**src/rtl/csd_pkg.sv**
```systemverilog
// Shared constants for the CSD encoder/decoder datapath.
// Holds the signed-digit word encodings and the decoder FSM state encoding.
package csd_pkg;

    localparam logic [7:0] CSD_ZERO = 8'h00;
    localparam logic [7:0] CSD_POS  = 8'h01;
    localparam logic [7:0] CSD_NEG  = 8'hFF;

    localparam int unsigned VALUE_W = 17;
    localparam int unsigned COUNT_W = 5;

    typedef enum logic [1:0] {
        IDLE = 2'd0,
        RD   = 2'd1,
        ACC  = 2'd2,
        DONE = 2'd3
    } csdState_t;

endpackage

```
**src/rtl/csd_digit_decode.sv**
```systemverilog
// Combinational classification of one CSD digit word into nonzero/negative/invalid.
module csd_digit_decode
    import csd_pkg::*;
#(
    parameter int unsigned DATA_W = 8
) (
    input  logic [DATA_W-1:0] digit,
    output logic              nonzero,
    output logic              negative,
    output logic              invalid
);

    localparam logic [DATA_W-1:0] ZeroW = DATA_W'(CSD_ZERO);
    localparam logic [DATA_W-1:0] PosW  = DATA_W'(CSD_POS);
    localparam logic [DATA_W-1:0] NegW  = DATA_W'(CSD_NEG);

    always_comb begin
        nonzero  = 1'b0;
        negative = 1'b0;
        invalid  = 1'b0;
        if (digit == PosW) begin
            nonzero = 1'b1;
        end else if (digit == NegW) begin
            nonzero  = 1'b1;
            negative = 1'b1;
        end else if (digit != ZeroW) begin
            invalid = 1'b1;
        end
    end

endmodule

```
**src/rtl/csd_decoder.sv**
```systemverilog
// Reads N_DIGITS CSD digits from an external memory (LSB first) and rebuilds the
// signed binary value, counting nonzero digits and flagging malformed input.
module csd_decoder
    import csd_pkg::*;
#(
    parameter int unsigned N_DIGITS = 16,
    parameter int unsigned ADDR_W   = 4,
    parameter int unsigned DATA_W   = 8
) (
    input  logic                 clk,
    input  logic                 reset,
    input  logic                 start,
    output logic                 mem_re,
    output logic [ADDR_W-1:0]    mem_addr,
    input  logic [DATA_W-1:0]    mem_data,
    output logic                 busy,
    output logic                 done,
    output logic [VALUE_W-1:0]   value,
    output logic [COUNT_W-1:0]   nz_count,
    output logic                 err_digit,
    output logic                 err_adj
);

    localparam logic [ADDR_W-1:0] LastIdx = ADDR_W'(N_DIGITS - 1);

    csdState_t          state;
    logic [ADDR_W-1:0]  index;
    logic               prevNz;
    logic               digNz;
    logic               digNeg;
    logic               digInv;
    logic [VALUE_W-1:0] weight;
    logic [VALUE_W-1:0] addend;

    csd_digit_decode #(
        .DATA_W (DATA_W)
    ) uDigitDecode (
        .digit    (mem_data),
        .nonzero  (digNz),
        .negative (digNeg),
        .invalid  (digInv)
    );

    // Signed contribution of the digit at the current index; invalid words add 0.
    always_comb begin
        weight = VALUE_W'(1) << index;
        addend = '0;
        if (digNz) begin
            addend = digNeg ? (VALUE_W'(0) - weight) : weight;
        end
    end

    always_ff @(posedge clk or negedge reset) begin
        if (!reset) begin
            state     <= IDLE;
            index     <= '0;
            prevNz    <= 1'b0;
            mem_re    <= 1'b0;
            mem_addr  <= '0;
            busy      <= 1'b0;
            done      <= 1'b0;
            value     <= '0;
            nz_count  <= '0;
            err_digit <= 1'b0;
            err_adj   <= 1'b0;
        end else begin
            unique case (state)
                IDLE: begin
                    if (start) begin
                        value     <= '0;
                        nz_count  <= '0;
                        err_digit <= 1'b0;
                        err_adj   <= 1'b0;
                        index     <= '0;
                        prevNz    <= 1'b0;
                        busy      <= 1'b1;
                        mem_re    <= 1'b1;
                        mem_addr  <= '0;
                        state     <= RD;
                    end
                end
                RD: begin
                    mem_re <= 1'b0;
                    state  <= ACC;
                end
                ACC: begin
                    value  <= value + addend;
                    prevNz <= digNz;
                    if (digNz) begin
                        nz_count <= nz_count + COUNT_W'(1);
                    end
                    if (digInv) begin
                        err_digit <= 1'b1;
                    end
                    // Digit 0 has no lower neighbour, so prevNz is ignored there.
                    if (digNz && prevNz && (index != '0)) begin
                        err_adj <= 1'b1;
                    end
                    if (index == LastIdx) begin
                        busy  <= 1'b0;
                        done  <= 1'b1;
                        state <= DONE;
                    end else begin
                        index    <= index + 1'b1;
                        mem_re   <= 1'b1;
                        mem_addr <= index + 1'b1;
                        state    <= RD;
                    end
                end
                DONE: begin
                    done  <= 1'b0;
                    state <= IDLE;
                end
                default: state <= IDLE;
            endcase
        end
    end

endmodule
```
**config.mk**
```make
export PLATFORM = ihp-sg13g2
export DESIGN_NAME = csd_decoder
export DESIGN_NICKNAME = d
export VERILOG_FILES = /design/src/rtl/csd_pkg.sv /design/src/rtl/csd_digit_decode.sv /design/src/rtl/csd_decoder.sv
export SDC_FILE = /design/constraint.sdc
export NUM_CORES = 1
export LEC_CHECK = 0
export BUFFER_PORTS_ARGS = -buffer_cell sg13g2_buf_4
export CAP_MARGIN = 20
export CORE_MARGIN = 25
export CORE_UTILIZATION = 65
export DETAILED_ROUTE_END_ITERATION = 10
export GPL_ROUTABILITY_DRIVEN = 0
export PLACE_DENSITY = 0.89
export SYNTH_ARGS = -nofsm -noshare
export SYNTH_HDL_FRONTEND = slang
export SYNTH_SLANG_ARGS = --single-unit
```
**constraint.sdc**
```tcl
create_clock -name clk -period 3.76 [get_ports clk]
set_input_delay 0.188 -clock clk [delete_from_list [all_inputs] [get_ports clk]]
set_output_delay 0.188 -clock clk [all_outputs]
set_load 0.05 [all_outputs]
```
==> results.cfg, run 1 <==
[routing]
drt-initial-drc-count = 445
wl_microns = 12600
num_vias = 3449
dr.pass1.iters = 5
drc_errors = 0
vias_per_cell = 7.13
final_antenna_net_count = 0
wl_per_cell_microns = 26.0

[die]
die_h_microns = 142
core-area_sq_um = 7970
placementRows = 23
die-area_sq_um = 20200
tap_cells = 0
io_pins = 42
start_util_pct = 69.2
die_w_microns = 142

[critical_path]
start_kind = flip-flop
path_class = flip-flop to flip-flop
crit_required_ns = 3.87
crit_fanout = 8
cp.arrival_ns = 2.78
endpoint_kind = flip-flop

[cts]
clkLatencyLatePin_ns = 0.23
cts_sinks = 34
cts_made_buffers = 9
cts_tree = done
hold_buffers = 0
cts.reportedPaths.clkPinSlew_ns = 0.05
cts_max_path_buffers = 2
ctsResizeCount = 0
postCtsSetupBuffers = 0
htree_levels = 3
cts_root_buf = buf_4

[timing]
finalHoldViolations = 0
max_freq_ghz = 0.374
setup_viol = 0
setup_tns_ns = 0
slew_headroom_pct = 83.8
drv_fanout = 0
rsz0062_at_grt = no
period_minus_slack_ns = 2.67
tightest_slew_ns = 0.406
slew_viol_final = 0
min_period_over_period_pct = 71.0
finalWorstSetupSlack_ns = 1.09
fin_skew_ns = 0.00871

[power]
p_leak_nw = 148
vdd_drop_max_mv = 1.79
power_density_nw_per_um2 = 180

[placement]
hpwl_microns = 9940
dp_cells = 469
numPortBuffers = 41
dp_slack_ns = 1.13

[layout]
area.growth.synth_to_final_pct = 10.8
layout-drive-gt1-share_pct = 11.6
nNetsFinal = 491
register_area_sq_um = 1670
layout.cells.non_filler = 484
antenna_cells = 0
multiInputGateArea_sq_um = 3340
fillers = 389

[global_route]
antenna_found_initial = 0
grt_pass1_wl_microns = 20200
grt_usage_pct = 8.80
overflow = 0
grt_start_max_net_pins = 9
grt_pass1_vias = 3144

[synth]
ys_seq_elements = 34
syn-cell-area_sq_um = 5520
synth.most_common_cell = o21ai_1
ys_seq_area_share_pct = 30.2
synth_top_area_cell = dfrbpq_1
synth_nets = 449
synth_top_area_share_pct = 30.2
netlist_instances = 438
yosys-top-cells-count = o21ai_1 (58), nand2_1 (49), a21oi_1 (39)
yosysUniqueCellTypes = 34
yosysWarnings = 1
synth_area_leaders = dfrbpq_1 (30%), o21ai_1 (9.5%), nand2_1 (6.4%)
ys.flop_type = dfrbpq_1
avgSynthCellArea_sq_um = 12.6

[min_path]
hp-class = input port to asynchronous set/reset pin

[flow_run]
maxCapViolCount = 0

[run_status]
status = completed
[per-layer routing]
metal | wire (microns) | part of all wire, % | vias up | GRT usage, %
Metal1 | - | - | 1673 | -
Metal2 | 6050 | 48 | 1544 | 22.8
Metal3 | 5440 | 43 | 218 | 13.3
Metal4 | 980 | 7.8 | 14 | 0.232
Metal5 | 131 | 1.0 | - | 0
[registers in the layout, indices dropped and copies added (netlist names), 2 cells and up]
| name | flops |
|---|---|
| nz_count | 5 |
| index | 4 |
| value | 17 |
| state | 2 |
[through the flow]
| stage | util (%) | hold slack, ns | total power (W) | cell area, sq um |
|---|---|---|---|---|
| final | 76.7 | 0.145 | 0.00110 | 6110 |
| after global routing | 76.7 | 0.125 | 0.00115 | 6110 |
| after CTS | 76.7 | 0.138 | 0.00110 | 6110 |
| after detailed placement | 74.6 | 0.301 | 0.000909 | 5950 |
| after global placement | 74.6 | 0.289 | 0.000899 | 5950 |
| after floorplan | - | 0.285 | 0.000801 | 5520 |
[layout make-up]
type	instances	share of cell area, %
multi-input cells	341	54.7
repair buffers	73	13.5
inverters	21	1.87
clock buffers	9	2.14
flip-flops and latches	34	27.3
clock inverters	6	0.534
[power by group]
part | switching (W) | total (W) | internal (W)
registers | 0.0000388 | 0.000591 | 0.000552
logic | 0.000215 | 0.000317 | 0.000102
clock network | 0.0000976 | 0.000190 | 0.0000926
[worst max-delay path: stages, from the launching register on]
cell	delay, ns
dfrbpq_1	0.23
buf_1	0.19
buf_1	0.15
buf_1	0.15
and3_1	0.20
nand4_1	0.17
a21o_1	0.17
a22oi_1	0.10
nand2_1	0.13
a221oi_1	0.24
o21ai_1	0.25
or2_1	0.17
a221oi_1	0.21
or4_1	0.13
nand3_1	0.07
[final timing paths]
path	start	endpoint	slack, ns	depth (start not counted)
max	index[1]$_DFFE_PN0P_	value[15]$_DFFE_PN0P_	1.09	14
min	reset	nz_count[0]$_DFFE_PN0P_	0.15	1
max reg2reg	index[1]$_DFFE_PN0P_	value[15]$_DFFE_PN0P_	1.09	14
min reg2reg	mem_re$_DFFE_PN0P_	mem_re$_DFFE_PN0P_	0.31	2
max in group asynchronous	reset	value[4]$_DFFE_PN0P_	3.09	3
min in group clk	start	mem_re$_DFFE_PN0P_	0.21	3
[cells in the final DEF, fill, tap and decap left out, types with 17 or more instances in the layout]
cell type  Yosys  final
a21o_1        22     22
a21oi_1       39     39
buf_1         28     32
buf_4          4     50
dfrbpq_1      34     34
inv_1         21     27
nand2_1       49     49
nand3_1       17     17
nor2_1        28     28
o21ai_1       58     58
[kinds of logic (layout without fill, tap and decap cells)]
logic type,Yosys count,after routing,synth area share [%]
flops,34,34,30.2
mux,5,5,1.64
compound gates,143,143,26.5
buf+inv,63,109,9.24
xor+xnor,7,7,1.84
simple gates,186,186,30.5
Note: power is estimated with default switching activity, not from simulation.
==> inputs of run 2 (changes only) <==
CORE_UTILIZATION = 60   (was 65)
PLACE_DENSITY = 0.82   (was 0.89)
clock period = 2.6 ns   (was 3.76 ns; I/O delays follow)
==> run 2 against run 1 <==
Effect of this change: combinational power grew 46%; via count fell by 3.8%; register-to-register slack lost 0.79 ns; largest cell class unchanged; fmax grew 16%; power grew 44%; critical endpoint is now value[14]$_DFFE_PN0P_; largest power group unchanged; final cell count up 0.62%; critical path depth decreased by 2.
==> results.cfg, run 2 (synthesis results as in run 1) <==
[run_status]
status = completed

[cts]
cts_tree = done
cts_max_path_buffers = 2
ctsResizeCount = 0
hold_buffers = 0
postCtsSetupBuffers = 0
cts_made_buffers = 9
clkLatencyLatePin_ns = 0.23
htree_levels = 3
cts_sinks = 34
cts_root_buf = buf_4
cts.reportedPaths.clkPinSlew_ns = 0.05

[power]
power_density_nw_per_um2 = 258
swShare_pct = 31.5
p_leak_nw = 182
p_clk_share_pct = 17.0
vdd_drop_max_mv = 2.52
power_frac_comb_pct = 29.3
internal-power_w = 0.00108
pwr-share-seq_pct = 53.7
switching_power_w = 0.000497

[timing]
finalHoldViolations = 0
hold_ws_ns = 0.109
rsz0062_at_grt = no
setup_viol = 0
tightest_slew_ns = 0.492
slew_headroom_pct = 80.4
min_period_over_period_pct = 88.4
setup_tns_ns = 0
period_minus_slack_ns = 2.30
fin_skew_ns = 0.00791
max_freq_ghz = 0.435
drv_fanout = 0
slew_viol_final = 0

[layout]
fillers = 458
area.growth.synth_to_final_pct = 11.2
largest_register_ffs = 17
layout_common_cells = o21ai_1 (58), buf_4 (50), nand2_1 (49)
nNetsFinal = 494
layout-drive-gt1-share_pct = 11.5
final_common_cell = o21ai_1
regMostFlops = value
antenna_cells = 0
reg_top3 = value: 17 flops, nz_count: 5 flops, index: 4 flops

[min_path]
hp-class = input port to asynchronous set/reset pin

[routing]
num_vias = 3317
drc_errors = 0
final_antenna_net_count = 0
drt-initial-drc-count = 419
vias_per_cell = 6.81
wirelength_metal2_microns = 6130
top_layer_used = Metal5
dr_wl_metal4_microns = 765
wl_per_cell_microns = 25.0
dr.pass1.iters = 4
wl_microns = 12200
metal3WireLength_microns = 5240

[die]
die-area_sq_um = 21300
placementRows = 24
tap_cells = 0
die_w_microns = 146
start_util_pct = 64.0
die_h_microns = 146
core-area_sq_um = 8620
io_pins = 42

[critical_path]
crit_required_ns = 2.70
cp_common_cell = nand2_1
cp_slowest_cell = o21ai_1
worst-path-buf-inv = 1
endpoint_kind = flip-flop
crit_fanout = 8
start_kind = flip-flop
cp.arrival_ns = 2.40
critical-path-top-delay-family = compound AO/OA/AOI/OAI gates
path_cells = buf_1 -> a21oi_1 -> and4_1 -> a221oi_1 -> nand2_1 -> a22oi_1 -> nand2_1 -> o21ai_1 -> nand2_1 -> a221oi_1 -> nand4_1 -> nand4_1
cp_slowest_stage_delay_ns = 0.30
path_class = flip-flop to flip-flop

[placement]
numPortBuffers = 41
hpwl_microns = 9770

[global_route]
grt_pass1_wl_microns = 20100
overflow = 0
grt_usage_pct = 8.02
grt_pass1_vias = 3279
grt_start_max_net_pins = 9
antenna_found_initial = 0

[flow_run]
maxCapViolCount = 0
==> run 2: cell types whose count changed in the layout (fill, tap and decap cells not counted), sizes merged <==
cell	before	now
buf	82	85
==> run 2: stage by stage <==
stage                     setup WS, ns  std cells  power, W  instance area, sq um  utilization [%]
after floorplan                  0.550        438   0.00116                  5520                -
after global placement           0.376        472   0.00130                  5970             69.2
after detailed placement         0.327        472   0.00131                  5970             69.2
after CTS                        0.350        487   0.00158                  6130             71.1
after global routing            0.0647        487   0.00166                  6130             71.1
final                            0.301        487   0.00158                  6130             71.1
==> run 2: area by class of cell <==
type                    instances  area, sq um  share of cell area [%]
repair buffers                 76          849                    13.8
clock buffers                   9          131                    2.13
multi-input cells             341         3340                    54.5
clock inverters                 6         32.7                   0.533
flip-flops and latches         34         1670                    27.2
inverters                      21          114                    1.86
==> run 2: layer usage <==
metal   vias to the layer above  GRT usage [%]
Metal1                     1673              -
Metal2                     1504           21.1
Metal3                      136           11.8
Metal4                        4          0.299
Metal5                        -              0
==> run 2: power groups by stage <==
| stage | clock network (W) | logic, W | registers, W |
|---|---|---|---|
| finish | 0.000269 | 0.000463 | 0.000847 |
| floorplan | 0 | 0.000242 | 0.000916 |
| global placement | 0 | 0.000449 | 0.000855 |
| detailed placement | 0 | 0.000459 | 0.000856 |
| CTS | 0.000273 | 0.000460 | 0.000848 |
| global route | 0.000297 | 0.000506 | 0.000857 |
==> run 2: worst paths after layout <==
kind | startpoint | to | slack, ns | cells after the start
setup / recovery | index[0]$_DFFE_PN0P_ | value[14]$_DFFE_PN0P_ | 0.30 | 12
hold / removal | reset | value[11]$_DFFE_PN0P_ | 0.11 | 1
setup reg to reg | index[0]$_DFFE_PN0P_ | value[14]$_DFFE_PN0P_ | 0.30 | 12
hold reg to reg | done$_DFFE_PN0P_ | done$_DFFE_PN0P_ | 0.30 | 2
max in group asynchronous | reset | value[3]$_DFFE_PN0P_ | 1.93 | 3
min in group clk | start | busy$_DFFE_PN0P_ | 0.13 | 3
==> run 2: worst register-to-register path: stages, from the launching register on <==
cell	delay [ns]
dfrbpq_1	0.22
buf_1	0.19
a21oi_1	0.15
and4_1	0.13
a221oi_1	0.27
nand2_1	0.14
a22oi_1	0.14
nand2_1	0.08
o21ai_1	0.30
nand2_1	0.11
a221oi_1	0.22
nand4_1	0.17
nand4_1	0.07
==> inputs of run 3 (changes only) <==
--- a/config.mk
+++ b/config.mk
@@ -6,5 +6,5 @@
 export NUM_CORES = 1
 export LEC_CHECK = 0
-export BUFFER_PORTS_ARGS = -buffer_cell sg13g2_buf_4
+export BUFFER_PORTS_ARGS = -buffer_cell sg13g2_buf_2
 export CAP_MARGIN = 20
 export CORE_MARGIN = 25
@@ -13,4 +13,5 @@
 export GPL_ROUTABILITY_DRIVEN = 0
 export PLACE_DENSITY = 0.82
+export RECOVER_POWER = 25
 export SYNTH_ARGS = -nofsm -noshare
 export SYNTH_HDL_FRONTEND = slang
==> constraint.sdc (replaced) <==
create_clock -name clk -period 2.6 [get_ports clk]
set_input_delay 0.52 -clock clk [delete_from_list [all_inputs] [get_ports clk]]
set_output_delay 0.52 -clock clk [all_outputs]
set_load 0.05 [all_outputs]
==> run 3 against run 2 <==
Effect of this change: critical path type is now input port to flip-flop; worst setup slack got worse by 0.11 ns; sequential share of layout area is 0.68 points higher; design area is 2.5% lower; clock power barely moved; final cell count up 2.1%; hold slack improved by 0.19 ns; largest cell class unchanged; global-route usage shrank 0.065 points; first-iteration DRC count down 18%; die area unchanged; critical endpoint is now value[15]$_DFFE_PN0P_.
==> results.cfg, run 3 (synthesis results as in run 1) <==
[global_route]
grt_pass1_vias = 3239
overflow = 0
grt_start_max_net_pins = 9
antenna_found_initial = 0
grt_usage_pct = 7.96
grt_pass1_wl_microns = 20000

[die]
die-area_sq_um = 21300
core-area_sq_um = 8620
die_w_microns = 146
placementRows = 24
tap_cells = 0
io_pins = 42
start_util_pct = 64.0
die_h_microns = 146

[layout]
register_area_sq_um = 1670
multiInputGateArea_sq_um = 3340
fillers = 465
final_common_cell = o21ai_1
antenna_cells = 0
area.growth.synth_to_final_pct = 8.45
largest_register_ffs = 17
reg_top3 = value: 17 flops, nz_count: 5 flops, index: 4 flops
nNetsFinal = 504
layout-drive-gt1-share_pct = 11.3
layout_common_cells = o21ai_1 (58), nand2_1 (49), buf_1 (45)
regMostFlops = value

[timing]
drv_fanout = 0
tightest_slew_ns = 0.361
max_freq_ghz = 0.415
finalHoldViolations = 0
fin_skew_ns = 0.00664
period_minus_slack_ns = 2.41
slew_headroom_pct = 85.6
setup_tns_ns = 0
slew_viol_final = 0
rsz0062_at_grt = no
setup_viol = 0
min_period_over_period_pct = 92.7

[power]
p_total_w = 0.00155
power_density_nw_per_um2 = 259
p_leak_nw = 187
vdd_drop_max_mv = 6.75

[critical_path]
path_cells = buf_2 -> nor3_1 -> buf_1 -> buf_2 -> nand3_1 -> a21o_1 -> a22oi_1 -> nand2_1 -> a221oi_1 -> o21ai_1 -> or2_1 -> a221oi_1 -> or4_1 -> nand3_1
start_kind = input port
crit_required_ns = 2.71
crit_fanout = 7
startpoint = mem_data[2]
endpoint_kind = flip-flop
path_class = input port to flip-flop
cp_slowest_cell = a221oi_1
worst-path-buf-inv = 3
cp_slowest_stage_delay_ns = 0.20
critical-path-top-delay-family = compound AO/OA/AOI/OAI gates
cp.arrival_ns = 2.52
r2r-start = index[1]$_DFFE_PN0P_

[routing]
dr.pass1.iters = 5
vias_per_cell = 6.85
num_vias = 3403
wl_microns = 12400
final_antenna_net_count = 0
drt-initial-drc-count = 343
wl_per_cell_microns = 25.0
drc_errors = 0

[min_path]
hp-class = flip-flop to flip-flop
hp-start = done$_DFFE_PN0P_

[cts]
cts.reportedPaths.clkPinSlew_ns = 0.04
cts_tree = done
cts_made_buffers = 9
cts_root_buf = buf_4
ctsResizeCount = 0
clkLatencyLatePin_ns = 0.23
cts_sinks = 34
htree_levels = 3
cts_max_path_buffers = 2

[run_status]
status = completed

[flow_run]
maxCapViolCount = 0

[placement]
numPortBuffers = 41
hpwl_microns = 9890
==> run 3: final timing paths <==
| path | endpoint | slack, ns | cells after the start |
|---|---|---|---|
| max | value[15]$_DFFE_PN0P_ | 0.19 | 14 |
| min | done$_DFFE_PN0P_ | 0.30 | 2 |
| max reg2reg | value[14]$_DFFE_PN0P_ | 0.25 | 13 |
| min reg2reg | done$_DFFE_PN0P_ | 0.30 | 2 |
| max in group asynchronous | value[4]$_DFFE_PN0P_ | 1.45 | 3 |
| min in group asynchronous | value[14]$_DFFE_PN0P_ | 0.62 | 1 |
==> run 3: area by class of cell <==
| type | instances | share of cell area [%] |
|---|---|---|
| flip-flops and latches | 34 | 27.8 |
| inverters | 21 | 1.91 |
| clock buffers | 9 | 2.18 |
| multi-input cells | 341 | 55.8 |
| clock inverters | 6 | 0.546 |
| repair buffers | 86 | 11.7 |
==> run 3: power by group <==
group | internal (W) | switching (W)
combinational | 0.000127 | 0.000309
clock | 0.000134 | 0.000136
sequential | 0.000798 | 0.0000470
==> run 3: per-layer routing <==
metal	share of wire [%]	track usage, %	vias to the layer above	routed length, microns
Metal1	-	-	1690	-
Metal2	52	21.3	1555	6410
Metal3	42	11.7	156	5270
Metal4	5.9	0	2	728
Metal5	0.056	0	-	7
==> run 3: tightest hold or removal path, delay by kind of cell, from the launching register on <==
family | cells | cell delay (ns)
flops | 1 | 0.18
compound gates | 1 | 0.06
buf+inv | 1 | 0.03
==> run 3: repair_timing <==
action,CTS,global route
setup buffers,0,2
endpoints found under the setup margin,0,1
hold buffers,0,0
endpoints found under the hold margin,0,0
==> run 3: stage by stage <==
step | utilization [%] | setup slack [ns] | std cells | hold WS [ns] | cell area [sq um]
finish | 69.4 | 0.189 | 497 | 0.303 | 5980
floorplan | - | 0.429 | 438 | 0.293 | 5520
global placement | 67.4 | 0.0342 | 480 | 0.287 | 5810
CTS | 69.3 | 0.224 | 495 | 0.308 | 5970
detailed placement | 67.4 | -0.0216 | 480 | 0.292 | 5810
global route | 69.4 | 0.0388 | 497 | 0.333 | 5980
